--- config.mk ---
export PLATFORM = asap7
export DESIGN_NAME = button_arrow_encoder
export DESIGN_NICKNAME = d
export VERILOG_FILES = /design/src/rtl/button_arrow_encoder.sv
export SDC_FILE = /design/constraint.sdc
export NUM_CORES = 1
export LEC_CHECK = 0
export BUFFER_PORTS_ARGS = -buffer_cell BUFx2_ASAP7_75t_R
export CAP_MARGIN = 20
export CORE_MARGIN = 1.2
export CORE_UTILIZATION = 47
export CORNER = BC
export DETAILED_ROUTE_END_ITERATION = 10
export PLACE_DENSITY_LB_ADDON = 0.08
export SLEW_MARGIN = 10
export SYNTH_ARGS = -nofsm -noshare
export SYNTH_HDL_FRONTEND = slang
export SYNTH_SLANG_ARGS = --single-unit
export TNS_END_PERCENT = 5
--- constraint.sdc ---
# times in ps, capacitances in fF
create_clock -name clk -period 910 [get_ports clk]
set_clock_uncertainty 10 [all_clocks]
set_input_delay 136.5 -clock clk [delete_from_list [all_inputs] [get_ports clk]]
set_output_delay 136.5 -clock clk [all_outputs]
set_load 1 [all_outputs]
--- src/rtl/button_arrow_encoder.sv ---
// Synchronises and debounces four pushbuttons, then groups presses inside a fixed chord window into one arrow event.
// arrow_valid fires CHORD_CYCLES+1 cycles after the opening press pulse; there is no backpressure.
module button_arrow_encoder #(
  parameter int DEBOUNCE_CYCLES = 500000,
  parameter int DEB_BITS        = 19,
  parameter int CHORD_CYCLES    = 2000000,
  parameter int CHORD_BITS      = 21
) (
  input  logic       clk,
  input  logic       reset,
  input  logic       Up,
  input  logic       Down,
  input  logic       Left,
  input  logic       Right,
  input  logic       enable,
  output logic [3:0] held,
  output logic [3:0] press_pulse,
  output logic [4:0] arrow_code,
  output logic       arrow_valid,
  output logic       chord_err
);

  localparam logic [4:0] ARROW_UP       = 5'd10;
  localparam logic [4:0] ARROW_DOWN     = 5'd11;
  localparam logic [4:0] ARROW_LEFT     = 5'd12;
  localparam logic [4:0] ARROW_RIGHT    = 5'd13;
  localparam logic [4:0] ARROW_UP_DOWN  = 5'd14;
  localparam logic [4:0] ARROW_UP_LEFT  = 5'd15;
  localparam logic [4:0] ARROW_UP_RIGHT = 5'd16;
  localparam logic [4:0] ARROW_DN_LEFT  = 5'd17;
  localparam logic [4:0] ARROW_DN_RIGHT = 5'd18;
  localparam logic [4:0] ARROW_LR       = 5'd19;
  localparam logic [4:0] ARROW_NONE     = 5'd20;

  localparam logic [1:0] S_IDLE    = 2'd0;
  localparam logic [1:0] S_COLLECT = 2'd1;
  localparam logic [1:0] S_EMIT    = 2'd2;

  localparam logic [DEB_BITS-1:0]   DEB_LAST   = DEB_BITS'(DEBOUNCE_CYCLES - 1);
  localparam logic [CHORD_BITS-1:0] CHORD_LAST = CHORD_BITS'(CHORD_CYCLES - 1);

  logic [3:0]                raw;
  logic [3:0]                sync1_q, sync2_q;
  logic [3:0]                held_q, held_d, held_dly_q, pulse_q;
  logic [3:0][DEB_BITS-1:0]  deb_cnt_q, deb_cnt_d;
  logic [1:0]                state_q, state_d;
  logic [3:0]                mask_q, mask_d;
  logic [CHORD_BITS-1:0]     win_cnt_q, win_cnt_d;
  logic [4:0]                code_q, code_d;
  logic                      valid_q, valid_d;
  logic                      err_q, err_d;

  assign raw = {Up, Down, Left, Right};

  function automatic logic [5:0] encode(input logic [3:0] m);
    logic [5:0] r;
    case (m)
      4'b1000: r = {1'b0, ARROW_UP};
      4'b0100: r = {1'b0, ARROW_DOWN};
      4'b0010: r = {1'b0, ARROW_LEFT};
      4'b0001: r = {1'b0, ARROW_RIGHT};
      4'b1100: r = {1'b0, ARROW_UP_DOWN};
      4'b1010: r = {1'b0, ARROW_UP_LEFT};
      4'b1001: r = {1'b0, ARROW_UP_RIGHT};
      4'b0110: r = {1'b0, ARROW_DN_LEFT};
      4'b0101: r = {1'b0, ARROW_DN_RIGHT};
      4'b0011: r = {1'b0, ARROW_LR};
      4'b0000: r = {1'b0, ARROW_NONE};
      default: r = {1'b1, ARROW_NONE};
    endcase
    return r;
  endfunction

  // Any sample matching the held level restarts that button's count.
  always_comb begin
    held_d    = held_q;
    deb_cnt_d = '0;
    for (int i = 0; i < 4; i++) begin
      if (sync2_q[i] != held_q[i]) begin
        if (deb_cnt_q[i] == DEB_LAST) begin
          held_d[i] = sync2_q[i];
        end else begin
          deb_cnt_d[i] = deb_cnt_q[i] + 1'b1;
        end
      end
    end
  end

  always_comb begin
    state_d   = state_q;
    mask_d    = mask_q;
    win_cnt_d = win_cnt_q;
    code_d    = code_q;
    valid_d   = 1'b0;
    err_d     = 1'b0;
    case (state_q)
      S_IDLE: begin
        if (enable && (pulse_q != 4'b0000)) begin
          state_d   = S_COLLECT;
          mask_d    = pulse_q;
          win_cnt_d = '0;
        end
      end
      S_COLLECT: begin
        if (!enable) begin
          state_d   = S_IDLE;
          mask_d    = '0;
          win_cnt_d = '0;
        end else begin
          mask_d = mask_q | pulse_q;
          if (win_cnt_q == CHORD_LAST) begin
            state_d           = S_EMIT;
            win_cnt_d         = '0;
            valid_d           = 1'b1;
            {err_d, code_d}   = encode(mask_d);
          end else begin
            win_cnt_d = win_cnt_q + 1'b1;
          end
        end
      end
      S_EMIT: begin
        // A press landing in the emit cycle opens the next window rather than joining this one.
        if (enable && (pulse_q != 4'b0000)) begin
          state_d   = S_COLLECT;
          mask_d    = pulse_q;
          win_cnt_d = '0;
        end else begin
          state_d = S_IDLE;
          mask_d  = '0;
        end
      end
      default: begin
        state_d   = S_IDLE;
        mask_d    = '0;
        win_cnt_d = '0;
      end
    endcase
  end

  always_ff @(posedge clk or posedge reset) begin
    if (reset) begin
      sync1_q    <= '0;
      sync2_q    <= '0;
      held_q     <= '0;
      held_dly_q <= '0;
      pulse_q    <= '0;
      deb_cnt_q  <= '0;
      state_q    <= S_IDLE;
      mask_q     <= '0;
      win_cnt_q  <= '0;
      code_q     <= ARROW_NONE;
      valid_q    <= 1'b0;
      err_q      <= 1'b0;
    end else begin
      sync1_q    <= raw;
      sync2_q    <= sync1_q;
      held_q     <= held_d;
      held_dly_q <= held_q;
      pulse_q    <= held_q & ~held_dly_q;
      deb_cnt_q  <= deb_cnt_d;
      state_q    <= state_d;
      mask_q     <= mask_d;
      win_cnt_q  <= win_cnt_d;
      code_q     <= code_d;
      valid_q    <= valid_d;
      err_q      <= err_d;
    end
  end

  assign held        = held_q;
  assign press_pulse = pulse_q;
  assign arrow_code  = code_q;
  assign arrow_valid = valid_q;
  assign chord_err   = err_q;

endmodule

Yosys cells after proc, flatten, opt, wreduce, memory -nomap -nowiden

Memory sizes are Yosys's and may differ from the RTL's.
Cells that the tools add are included.

Flip-flop bits (word level): 130
Memory bits (read-only): 96
Input port bits: 7
Output and inout bits: 15
Logic and storage cells: 78
Memories kept: 1

$add $sub $neg: 5
Eq/ne operators: 14
Muxes and demuxes: 27
Bitwise gates (word level): 3
Reduce and logical (&&, ||, !) cells: 10

Memories:

| memory           | words | width | read ports | clocked after memory_dff | write ports | line | text |
|---|---|---|---|---|---|---|---|
| (name not given) | 16    | 6     | 1          | 0                        | 0           | 57   | `case (m)` |

Operator list:

| cell                    | count |
|---|---|
| $mux W19                | 8 |
| $add A19 B1 Y19 const B | 4 |
| $eq A19 B19 Y1 const B  | 4 |
| $mux W21                | 3 |
| $pmux W21 S2            | 1 |
| $add A21 B1 Y21 const B | 1 |
| $eq A21 B21 Y1 const B  | 1 |
| $mux W4                 | 3 |
| $pmux W4 S3             | 1 |
| $reduce_and A2 Y1       | 5 |
| $mux W1                 | 7 |
| $mux W2                 | 3 |
| $pmux W2 S3             | 1 |
| $and A4 B4 Y4           | 1 |
| $ne A1 B1 Y1            | 4 |
| $not A4 Y4              | 1 |
| $or A4 B4 Y4            | 1 |
| $reduce_bool A4 Y1      | 1 |
| $ne A3 B3 Y1 const B    | 1 |
| $reduce_and A3 Y1       | 1 |
| $eq A2 B1 Y1 const B    | 1 |
| $eq A2 B2 Y1 const B    | 1 |
| $logic_not A2 Y1        | 1 |
| $ne A2 B1 Y1 const B    | 1 |
| other kinds (3)         | 3 |

Logic depth before layout (Yosys ltp)

Gate-level depths: netlist (run 1).
An unclocked memory read counts as a cell.

Depth after elaboration: 5
Gate-level depth with buffers: 7
Mapped depth without buffers: 5

Worst setup path before layout (run 1)

OpenSTA, ideal clock, no wires.

Kind: input to register
Start point: in enable
End point: reg win_cnt_q[5]
Library setup time: 15.3 ps
Arrival time: 263.8 ps
Data required time: 884.7 ps
Setup slack: 620.9 ps
Cell stages on the path: 6
Path buffers: 1
Cells stage by stage: INVx1 OA21x2 BUFx2 OR5x1 OR4x1 OAI21x1

Longest elaborated chain between the ends: 2
Elaborated cells between the ends (all ways): 4
Those cells by class: 1 x eq/ne; 2 x mux; 1 x reduce/logical

Ends and longest elaborated chain:

| item                                            | line         | text |
|---|---|---|
| from (decl)                                     | 15           | `input logic enable,` |
| $mux W21 or $logic_and A1 B1 Y1 (tied branches) | 105, 98, 123 |  |
| $pmux W21 S2 or $ne A2 B1 Y1 (tied branches)    | -            |  |
| to (signal assigned)                            | 163          | `win_cnt_q <= win_cnt_d;` |
| to (decl)                                       | 48           | `logic [CHORD_BITS-1:0] win_cnt_q, win_cnt_d;` |

Parallel ways exist; a longest one is shown, timed or not.
A chain may end at the register's enable or synchronous reset.

Final worst setup path (run 1)

Start point: reg held_q[2] (netlist: held[2])
End point: out held[2]

RTL lines:

| item                   | line | text |
|---|---|---|
| from (decl)            | 44   | `logic [3:0] held_q, held_d, held_dly_q, pulse_q;` |
| from (signal assigned) | 157  | `held_q <= held_d;` |
| to (decl)              | 16   | `output logic [3:0] held,` |

No word-level cell between the ends.

==> metrics.yaml, run 1 <==
clock_path_buffers: 2
antenna_cells: 0
p_total_mw: 0.380
start_kind: "flip-flop"
tightest_slew_ps: 174
finalCritPeriodShare: 0.321
port-buffer-count: 21
rsz0062_at_grt: "no"
placed_area_sq_um: 101
ys_ff_latch: 130
antenna_left: 0
synth_comb_area_leader: "simple AND/OR/NAND/NOR gates"
final_cell_area_sq_um: 106
worstHoldStart: "sync1_q[2]"
dp.cells: 819
synthTopCellsByCount: "130 x DFFASRHQNx1, 68 x AND3x1, 55 x NAND2x1"
post_cts_resized: 0
gp_congestion: 0.546
fin_nets: 743
fin_crit_ps: 292
hold_buffers: 0
netlist_instances: 577
power_density_nw_per_um2: 3570
fmax_ghz: 3.43
crit_arrival_ps: 145
reg2reg_to: "deb_cnt_q[54]"
drc: 0
ff2ff_setup_slack_ps: 642
wl_mm: 1.44
cts_max_level: 4
dp_hpwl_mm: 1.00
hold_violations: 0
yosys.area_share.adder: 0.00143
grt_overflow: 0
wl_per_cell_microns: 1.70
coreArea_sq_um: 192
synth.top_cell.area_share: 0.536
die_w_microns: 16.4
drtIter0Drc: 192
maxCapViolCount: 0
yosys_warnings: 1
status: "finished clean"
layout-drive-gt1-share: 0.217
num_rows: 51
synth_area_sq_um: 91.9
postCtsSetupBuffers: 0
cts_tree: "done"
num_vias: 5670
whs_endpoint: "sync2_q[2]"
worst-setup-path-type: "flip-flop to output port"
initial_core_util: 0.479
synth_top_area_cell: "DFFASRHQNx1"
cts_buffers: 17
ys_seq_area_frac: 0.536
cp.required_ps: 764
rr_worst_depth: 5
path_clk_slew_ps: 11
ys_top_cells_by_area: "DFFASRHQNx1 54%, AND3x1 6.5%, NAND2x1 5.2%"
stdcell_count: 847
clk_latency_ps: 61
synth-xor-area-share: 0.0506
r2r_start: "deb_cnt_q[38]"
synth_flop_cell: "DFFASRHQNx1"
synth_cell_types: 38
viasPerCell: 6.69
cp_max_fo: 3
ys_async_sr_fraction: 1.00
synthSimpleGateAreaFrac: 0.294
synth.most_common_cell: "DFFASRHQNx1"
syn2layout_area_growth_pct: 15.6
grt_max_degree: 72
setup-tns-final_ps: 0
die-area_sq_um: 268
cts_root_buf: "BUFx4"
maxSlewViolCount: 0
leakage_nw: 48.5
grt_pass1_wl_mm: 2.48
dieHeight_microns: 16.4
synth-compound-area-share: 0.0830
grt_usage: 0.0695
synth_area_per_cell_sq_um: 0.159
cts_sinks: 130
hold_path_class: "flip-flop to flip-flop"
hold_depth: 1
maxSlewHeadroom: 0.456
end_kind: "output port"
ir_worst_vdd_mv: 1.41
grt_pass1_vias: 5276
first_pass_iters: 4
num_io_pins: 22
setup_viol: 0
-- state kept, by name, summed over array words and instances (netlist names) --
register	count
sync2_q	4
held	4
chord_err	1
held_dly_q	4
arrow_valid	1
deb_cnt_q	76
sync1_q	4
win_cnt_q	21
arrow_code	5
press_pulse	4
state_q	2
mask_q	4
-- placed cells by master (no fill, tap or decap), types with 18 or more instances in the layout --
| cell | count |
|---|---|
| AND3x1 | 68 |
| BUFx2 | 23 |
| NAND2x1 | 55 |
| XOR2x2 | 23 |
| OR4x1 | 28 |
| OR3x1 | 34 |
| AND2x2 | 35 |
| INVx1 | 50 |
| DFFASRHQNx1 | 130 |
| TIEHIx1 | 130 |
| OR2x2 | 18 |
| OAI21x1 | 28 |
-- critical path: stages, from the launching register on --
cell,delay [ps]
DFFASRHQNx1,49
INVx1,18
BUFx2,17
-- cell families after synthesis --
logic type               after synthesis
buffers and inverters                 62
flip-flops                           130
other                                  1
AND/OR/NAND/NOR                      291
AO/OA/AOI/OAI                         63
XOR/XNOR                              29
adder cells (fa/ha/maj)                1
-- through the flow --
step	hold slack, ps	setup WS, ps	utilization
6_report	19.4	618	0.554
2_1_floorplan	20.8	424	-
3_3_place_gp	21.0	589	0.528
4_1_cts	19.9	615	0.554
3_5_place_dp	21.1	589	0.528
5_1_grt	20.2	612	0.554
-- area by class of cell --
class / count / area (sq um)
clock buffers: 25 / 4.74
fillers: 993 / 85.6
flip-flops and latches: 130 / 49.3
well taps: 102 / 2.97
clock inverters: 3 / 0.233
tie cells: 130 / 5.69
repair buffers: 22 / 1.62
inverters: 51 / 2.26
multi-input cells: 384 / 39.5
-- power by group --
part | internal, mW | switching [mW] | total, mW
Clock | 0.145 | 0.0812 | 0.226
Sequential | 0.129 | 0.00315 | 0.132
Combinational | 0.00654 | 0.0148 | 0.0213
-- metal layers --
metal	GRT usage	vias to the layer above	routed length (microns)
M3	0.137	246	732
M6	0	0	0
M1	-	2189	-
M2	0.164	3212	587
M4	0.0209	23	99
M7	0	-	0
M5	0.0193	0	24
-- worst max path at each step --
stage / startpoint / endpoint / slack [ps] / depth (start not counted)
2_1_floorplan: reset / arrow_code[2] / 424 / 1
3_3_place_gp: reset / arrow_code[4] / 589 / 3
3_5_place_dp: reset / arrow_code[4] / 589 / 3
4_1_cts: held[2] / held[2] / 615 / 2
5_1_grt: held[2] / held[2] / 612 / 2
6_report: held[2] / held[2] / 618 / 2
Note: power is estimated with default switching activity, not from simulation.
==> inputs of run 2 (changes only) <==
==> constraint.sdc (replaced) <==
# times in ps, capacitances in fF
create_clock -name clk -period 260 [get_ports clk]
set_clock_uncertainty 10 [all_clocks]
set_input_delay 39 -clock clk [delete_from_list [all_inputs] [get_ports clk]]
set_output_delay 39 -clock clk [all_outputs]
set_load 1 [all_outputs]
==> run 2 against run 1 <==
Against the previous run: sequential cell count did not move; first-iteration DRC count fell by 57%; count of clock-buffer cells in the layout rose by 2; global-route usage rose by 0.27 points; clock power rose to 3.8 times the previous value; via count rose by 3.3%; cell count rose by 5.3%; combinational power rose to 4.1 times the previous value; design area rose by 3.8%.
==> metrics.yaml, run 2 (synthesis gave the netlist of run 1 again) <==
ir_worst_vdd_mv: 4.37  # +210%
antenna_left: 0  # unchanged
setup-tns-final_ps: 0  # unchanged
cp.buffers_inverters: 0  # -2
switching_share: 0.264  # +0.00296
worst-setup-path-type: "flip-flop to flip-flop"
wl_mm: 1.47  # +1.7%
drtIter0Drc: 83  # -57%
stdcell_count: 892  # +5.3%
setup_viol: 0  # unchanged
path_common_cell: "OR5x1"
fillers: 989  # -0.40%
status: "finished clean"
power_density_nw_per_um2: 12700  # +260%
wl_per_cell_microns: 1.65  # -3.4%
grt_max_degree: 51  # -29%
maxCapViolCount: 0  # unchanged
cp_max_fo: 7  # +4
largest_reg_flops: 76  # unchanged
end_kind: "flip-flop"
dp_hpwl_mm: 1.04  # +3.8%
drc: 0  # unchanged
port-buffer-count: 21  # unchanged
viasPerCell: 6.57  # -1.9%
power.internal_mw: 1.03  # +270%
syn2layout_area_growth_pct: 20.0
maxSlewHeadroom: 0.602  # +0.146
num_rows: 51  # unchanged
grt_overflow: 0  # unchanged
cts_root_buf: "BUFx4"
gp_congestion: 0.568  # +4.0%
leakage_nw: 53.1  # +9.6%
num_io_pins: 22  # unchanged
path_clk_slew_ps: 11  # about the same
path_delay_family: "simple AND/OR/NAND/NOR gates"
maxSlewViolCount: 0  # unchanged
p_clk_frac: 0.610  # +0.015
timing.critical_path.cells: "OR5x1, OR5x2, OR5x1, XOR2x2, AND2x4"
dp.cells: 843  # +2.9%
seq_area_sq_um: 49.3  # unchanged
mostFrequentLayoutCells: "130 x DFFASRHQNx1, 130 x TIEHIx1, 68 x AND3x1"
p_total_mw: 1.41  # +270%
finalCritPeriodShare: 0.956
pwr-share-comb: 0.062  # +0.006
multi_input_area_sq_um: 39.5  # unchanged
cts_tree: "done"
cts_sinks: 130  # unchanged
crit_arrival_ps: 286  # +141 ps
grt_usage: 0.0722  # +0.00271
fin_crit_ps: 249
clk_latency_ps: 63  # +2 ps
initial_core_util: 0.479  # unchanged
grt_pass1_vias: 5622  # +6.6%
start_kind: "flip-flop"
rsz0062_at_grt: "no"
layout-drive-gt1-share: 0.262  # +0.0446
die-area_sq_um: 268  # unchanged
largest_register: "deb_cnt_q"
dieHeight_microns: 16.4  # unchanged
p_seq_frac: 0.328  # -0.021
tightest_slew_ps: 128  # -46.6 ps
fin_nets: 784  # +5.5%
coreArea_sq_um: 192  # unchanged
switching_power_mw: 0.371  # +270%
fin_util: 0.575  # +0.0212
hold_violations: 0  # unchanged
cts_max_level: 4  # unchanged
first_pass_iters: 2  # -2
postCtsSetupBuffers: 0  # unchanged
die_w_microns: 16.4  # unchanged
cts_buffers: 17  # unchanged
grt_pass1_wl_mm: 2.56  # +3.2%
cp.required_ps: 297  # -466 ps
antenna_cells: 0  # unchanged
hold_path_class: "primary input to async pin"
slowest_delay_ps: 53  # +4 ps
num_vias: 5858  # +3.3%
slowest_stage: "DFFASRHQNx1"
clock_path_buffers: 2  # unchanged
fmax_ghz: 4.02
==> run 2: cell type report <==
cell class / instances / share of cell area
Tie cell: 130 / 0.0515
Clock inverter: 5 / 0.00383
Timing Repair Buffer: 63 / 0.0465
Tap cell: 102 / 0.0270
Clock buffer: 27 / 0.0463
Inverter: 51 / 0.0205
Sequential cell: 130 / 0.447
Multi-Input combinational cell: 384 / 0.358
==> run 2: worst paths after layout <==
path	startpoint	slack, ps	to	cells past startpoint
max	deb_cnt_q[38]	11	deb_cnt_q[54]	5
min	reset	1	held_dly_q[3]	3
max reg2reg	deb_cnt_q[38]	11	deb_cnt_q[54]	5
min reg2reg	sync1_q[0]	19	sync2_q[0]	1
max in group asynchronous	reset	161	win_cnt_q[13]	4
min in group clk	enable	5	state_q[0]	4
==> run 2: metal layers <==
| layer | GRT usage | routed length (microns) | vias to the layer above |
|---|---|---|---|
| M4 | 0.0234 | 88 | 21 |
| M2 | 0.168 | 614 | 3383 |
| M6 | 0 | 0 | 0 |
| M7 | 0 | 0 | - |
| M5 | 0.0182 | 18 | 0 |
| M1 | - | - | 2275 |
| M3 | 0.145 | 746 | 179 |
==> run 2: what timing repair did <==
action	in CTS	in global routing
hold endpoints to repair	48	1
hold buffers	16	1
resized for setup	0	0
==> run 2: worst register-to-register path, stage delays in order (launching register included) <==
cell         delay [ps]
DFFASRHQNx1          53
OR5x1                36
OR5x2                47
OR5x1                44
XOR2x2               30
AND2x4               13
==> run 2: through the flow <==
| stage | cell area, sq um | worst slack, ps | hold slack [ps] |
|---|---|---|---|
| after floorplan | 97.6 | 8.54 | 19.0 |
| after global placement | 104 | 18.3 | 20.9 |
| after detailed placement | 104 | 15.8 | 21.5 |
| after CTS | 110 | 12.6 | 0.268 |
| after global routing | 110 | 6.27 | 1.16 |
| final | 110 | 11.5 | 0.959 |
==> run 2: power by group through the flow <==
stage,Clock (mW),Sequential (mW),Combinational (mW)
floorplan,0,0.471,0.0667
global placement,0,0.470,0.0802
detailed placement,0,0.471,0.0809
CTS,0.869,0.461,0.0863
global route,0.894,0.461,0.0928
finish,0.858,0.461,0.0867
==> inputs of run 3 (changes only) <==
--- a/config.mk
+++ b/config.mk
@@ -10,6 +10,7 @@
 export CORE_MARGIN = 1.2
 export CORE_UTILIZATION = 47
 export CORNER = BC
+export CTS_CLUSTER_SIZE = 25
 export DETAILED_ROUTE_END_ITERATION = 10
 export PLACE_DENSITY_LB_ADDON = 0.08
 export SLEW_MARGIN = 10
==> constraint.sdc (replaced) <==
# times in ps, capacitances in fF
create_clock -name clk -period 323 [get_ports clk]
set_clock_uncertainty 10 [all_clocks]
set_input_delay 48.45 -clock clk [delete_from_list [all_inputs] [get_ports clk]]
set_output_delay 48.45 -clock clk [all_outputs]
set_load 1 [all_outputs]
==> run 3 against run 2 <==
Against the previous run: design area is 2.7% lower; worst setup slack better by 46 ps; sequential power is 19% lower; non-clock buffer count is 27 lower; first-iteration DRC count is 51% higher; combinational power is 25% lower; clock power is 27% lower; worst hold slack better by 3.1 ps.
==> metrics.yaml, run 3 (synthesis gave the netlist of run 1 again) <==
grt_pass1_wl_mm: 2.48  # -3.1%
end_kind: "flip-flop"
setup_viol: 0  # unchanged
fin_nets: 757  # -3.4%
cp_max_fo: 7  # unchanged
setup-tns-final_ps: 0  # unchanged
seq_area_sq_um: 49.3  # unchanged
postCtsSetupBuffers: 0  # unchanged
hold_buffers: 12  # -4
grt_overflow: 0  # unchanged
drc: 0  # unchanged
coreArea_sq_um: 192  # unchanged
mostFrequentLayoutCells: "130 x DFFASRHQNx1, 130 x TIEHIx1, 68 x AND3x1"
hold_violations: 0  # unchanged
worst-setup-path-type: "flip-flop to flip-flop"
cts_buffers: 17  # unchanged
largest_register: "deb_cnt_q"
fin_util: 0.559  # -0.0158
rr_worst_depth: 5  # unchanged
dieHeight_microns: 16.4  # unchanged
num_io_pins: 22  # unchanged
ff2ff_setup_slack_ps: 57  # +46 ps
grt_max_degree: 61  # +20%
largest_reg_flops: 76  # unchanged
maxSlewViolCount: 0  # unchanged
die_w_microns: 16.4  # unchanged
cts_max_level: 4  # unchanged
gp_congestion: 0.558  # -1.8%
cts_tree: "done"
layout-drive-gt1-share: 0.235  # -0.0271
wl_per_cell_microns: 1.69  # +2.8%
initial_core_util: 0.479  # unchanged
r2r_start: "deb_cnt_q[38]"
antenna_left: 0  # unchanged
grt_pass1_vias: 5496  # -2.2%
fin_crit_ps: 266  # +17.3 ps
clock_path_buffers: 2  # unchanged
fmax_ghz: 3.76  # -6.5%
antenna_cells: 0  # unchanged
port-buffer-count: 21  # unchanged
tightest_slew_ps: 143  # +15.2 ps
rsz0062_at_grt: "no"
num_vias: 5817  # -0.70%
clk_latency_ps: 63  # about the same
cp.required_ps: 360  # +62 ps
post_cts_resized: 0  # unchanged
crit_end: "deb_cnt_q[54]"
hold_path_class: "primary input to async pin"
crit_path_start: "deb_cnt_q[38]"
drtIter0Drc: 125  # +51%
maxCapViolCount: 0  # unchanged
path_clk_slew_ps: 12  # about the same
syn2layout_area_growth_pct: 16.7
grt_usage: 0.0695  # -0.00266
die-area_sq_um: 268  # unchanged
viasPerCell: 6.73  # +2.5%
power_density_nw_per_um2: 9880  # -22%
status: "finished clean"
dp_hpwl_mm: 1.01  # -2.9%
wl_mm: 1.46  # -0.41%
maxSlewHeadroom: 0.554  # -0.0475
first_pass_iters: 4  # +2
crit_arrival_ps: 303  # +17 ps
start_kind: "flip-flop"
reg2reg_to: "deb_cnt_q[54]"
cts_root_buf: "BUFx4"
leakage_nw: 49.0  # -7.7%
finalCritPeriodShare: 0.823  # -0.133
multi_input_area_sq_um: 39.5  # unchanged
fillers: 1005  # +1.6%
ir_worst_vdd_mv: 5.27  # +21%
num_rows: 51  # unchanged
cts_sinks: 130  # unchanged
-- run 3: routing by layer --
layer / GRT usage / wire length (microns) / vias up
M5: 0.0176 / 22 / 0
M6: 0 / 0 / 0
M2: 0.160 / 599 / 3309
M4: 0.0222 / 97 / 35
M7: 0 / 0 / -
M3: 0.141 / 742 / 253
M1: - / - / 2220
-- run 3: worst min path at each step --
stage / start / to / slack (ps) / cells past startpoint
after global placement: sync1_q[3] / sync2_q[3] / 21 / 1
after floorplan: sync1_q[0] / sync2_q[0] / 21 / 1
final: reset / held_dly_q[3] / 4 / 2
after detailed placement: sync1_q[3] / sync2_q[3] / 21 / 1
after global routing: reset / held_dly_q[3] / 6 / 2
after CTS: reset / sync2_q[3] / 3 / 2
-- run 3: through the flow --
step / cell area (sq um) / setup slack [ps] / power, mW / hold WS [ps] / std cells
global route: 107 / 54.2 / 1.09 / 5.59 / 864
finish: 107 / 57.2 / 1.06 / 4.09 / 864
global placement: 102 / 63.7 / 0.440 / 20.9 / 821
detailed placement: 102 / 61.0 / 0.441 / 21.1 / 821
floorplan: 97.6 / 71.5 / 0.433 / 20.8 / 706
CTS: 107 / 59.2 / 1.07 / 3.00 / 864
-- run 3: worst max-delay path: stages, from the launching register on --
cell         delay (ps)
DFFASRHQNx1          54
OR5x1                50
OR5x2                52
OR5x1                43
XOR2x2               29
AND2x4               13
-- run 3: layout make-up --
cell class                      instances  area share
Multi-Input combinational cell        384       0.368
Timing Repair Buffer                   36      0.0254
Clock inverter                         11     0.00883
Tie cell                              130      0.0530
Tap cell                              102      0.0277
Sequential cell                       130       0.459
Clock buffer                           20      0.0368
Inverter                               51      0.0211
-- run 3: report_power, final --
group | internal [mW] | total [mW] | switching (mW)
Clock | 0.361 | 0.623 | 0.263
Sequential | 0.363 | 0.372 | 0.00880
Combinational | 0.0218 | 0.0648 | 0.0429
Total | 0.746 | 1.06 | 0.314
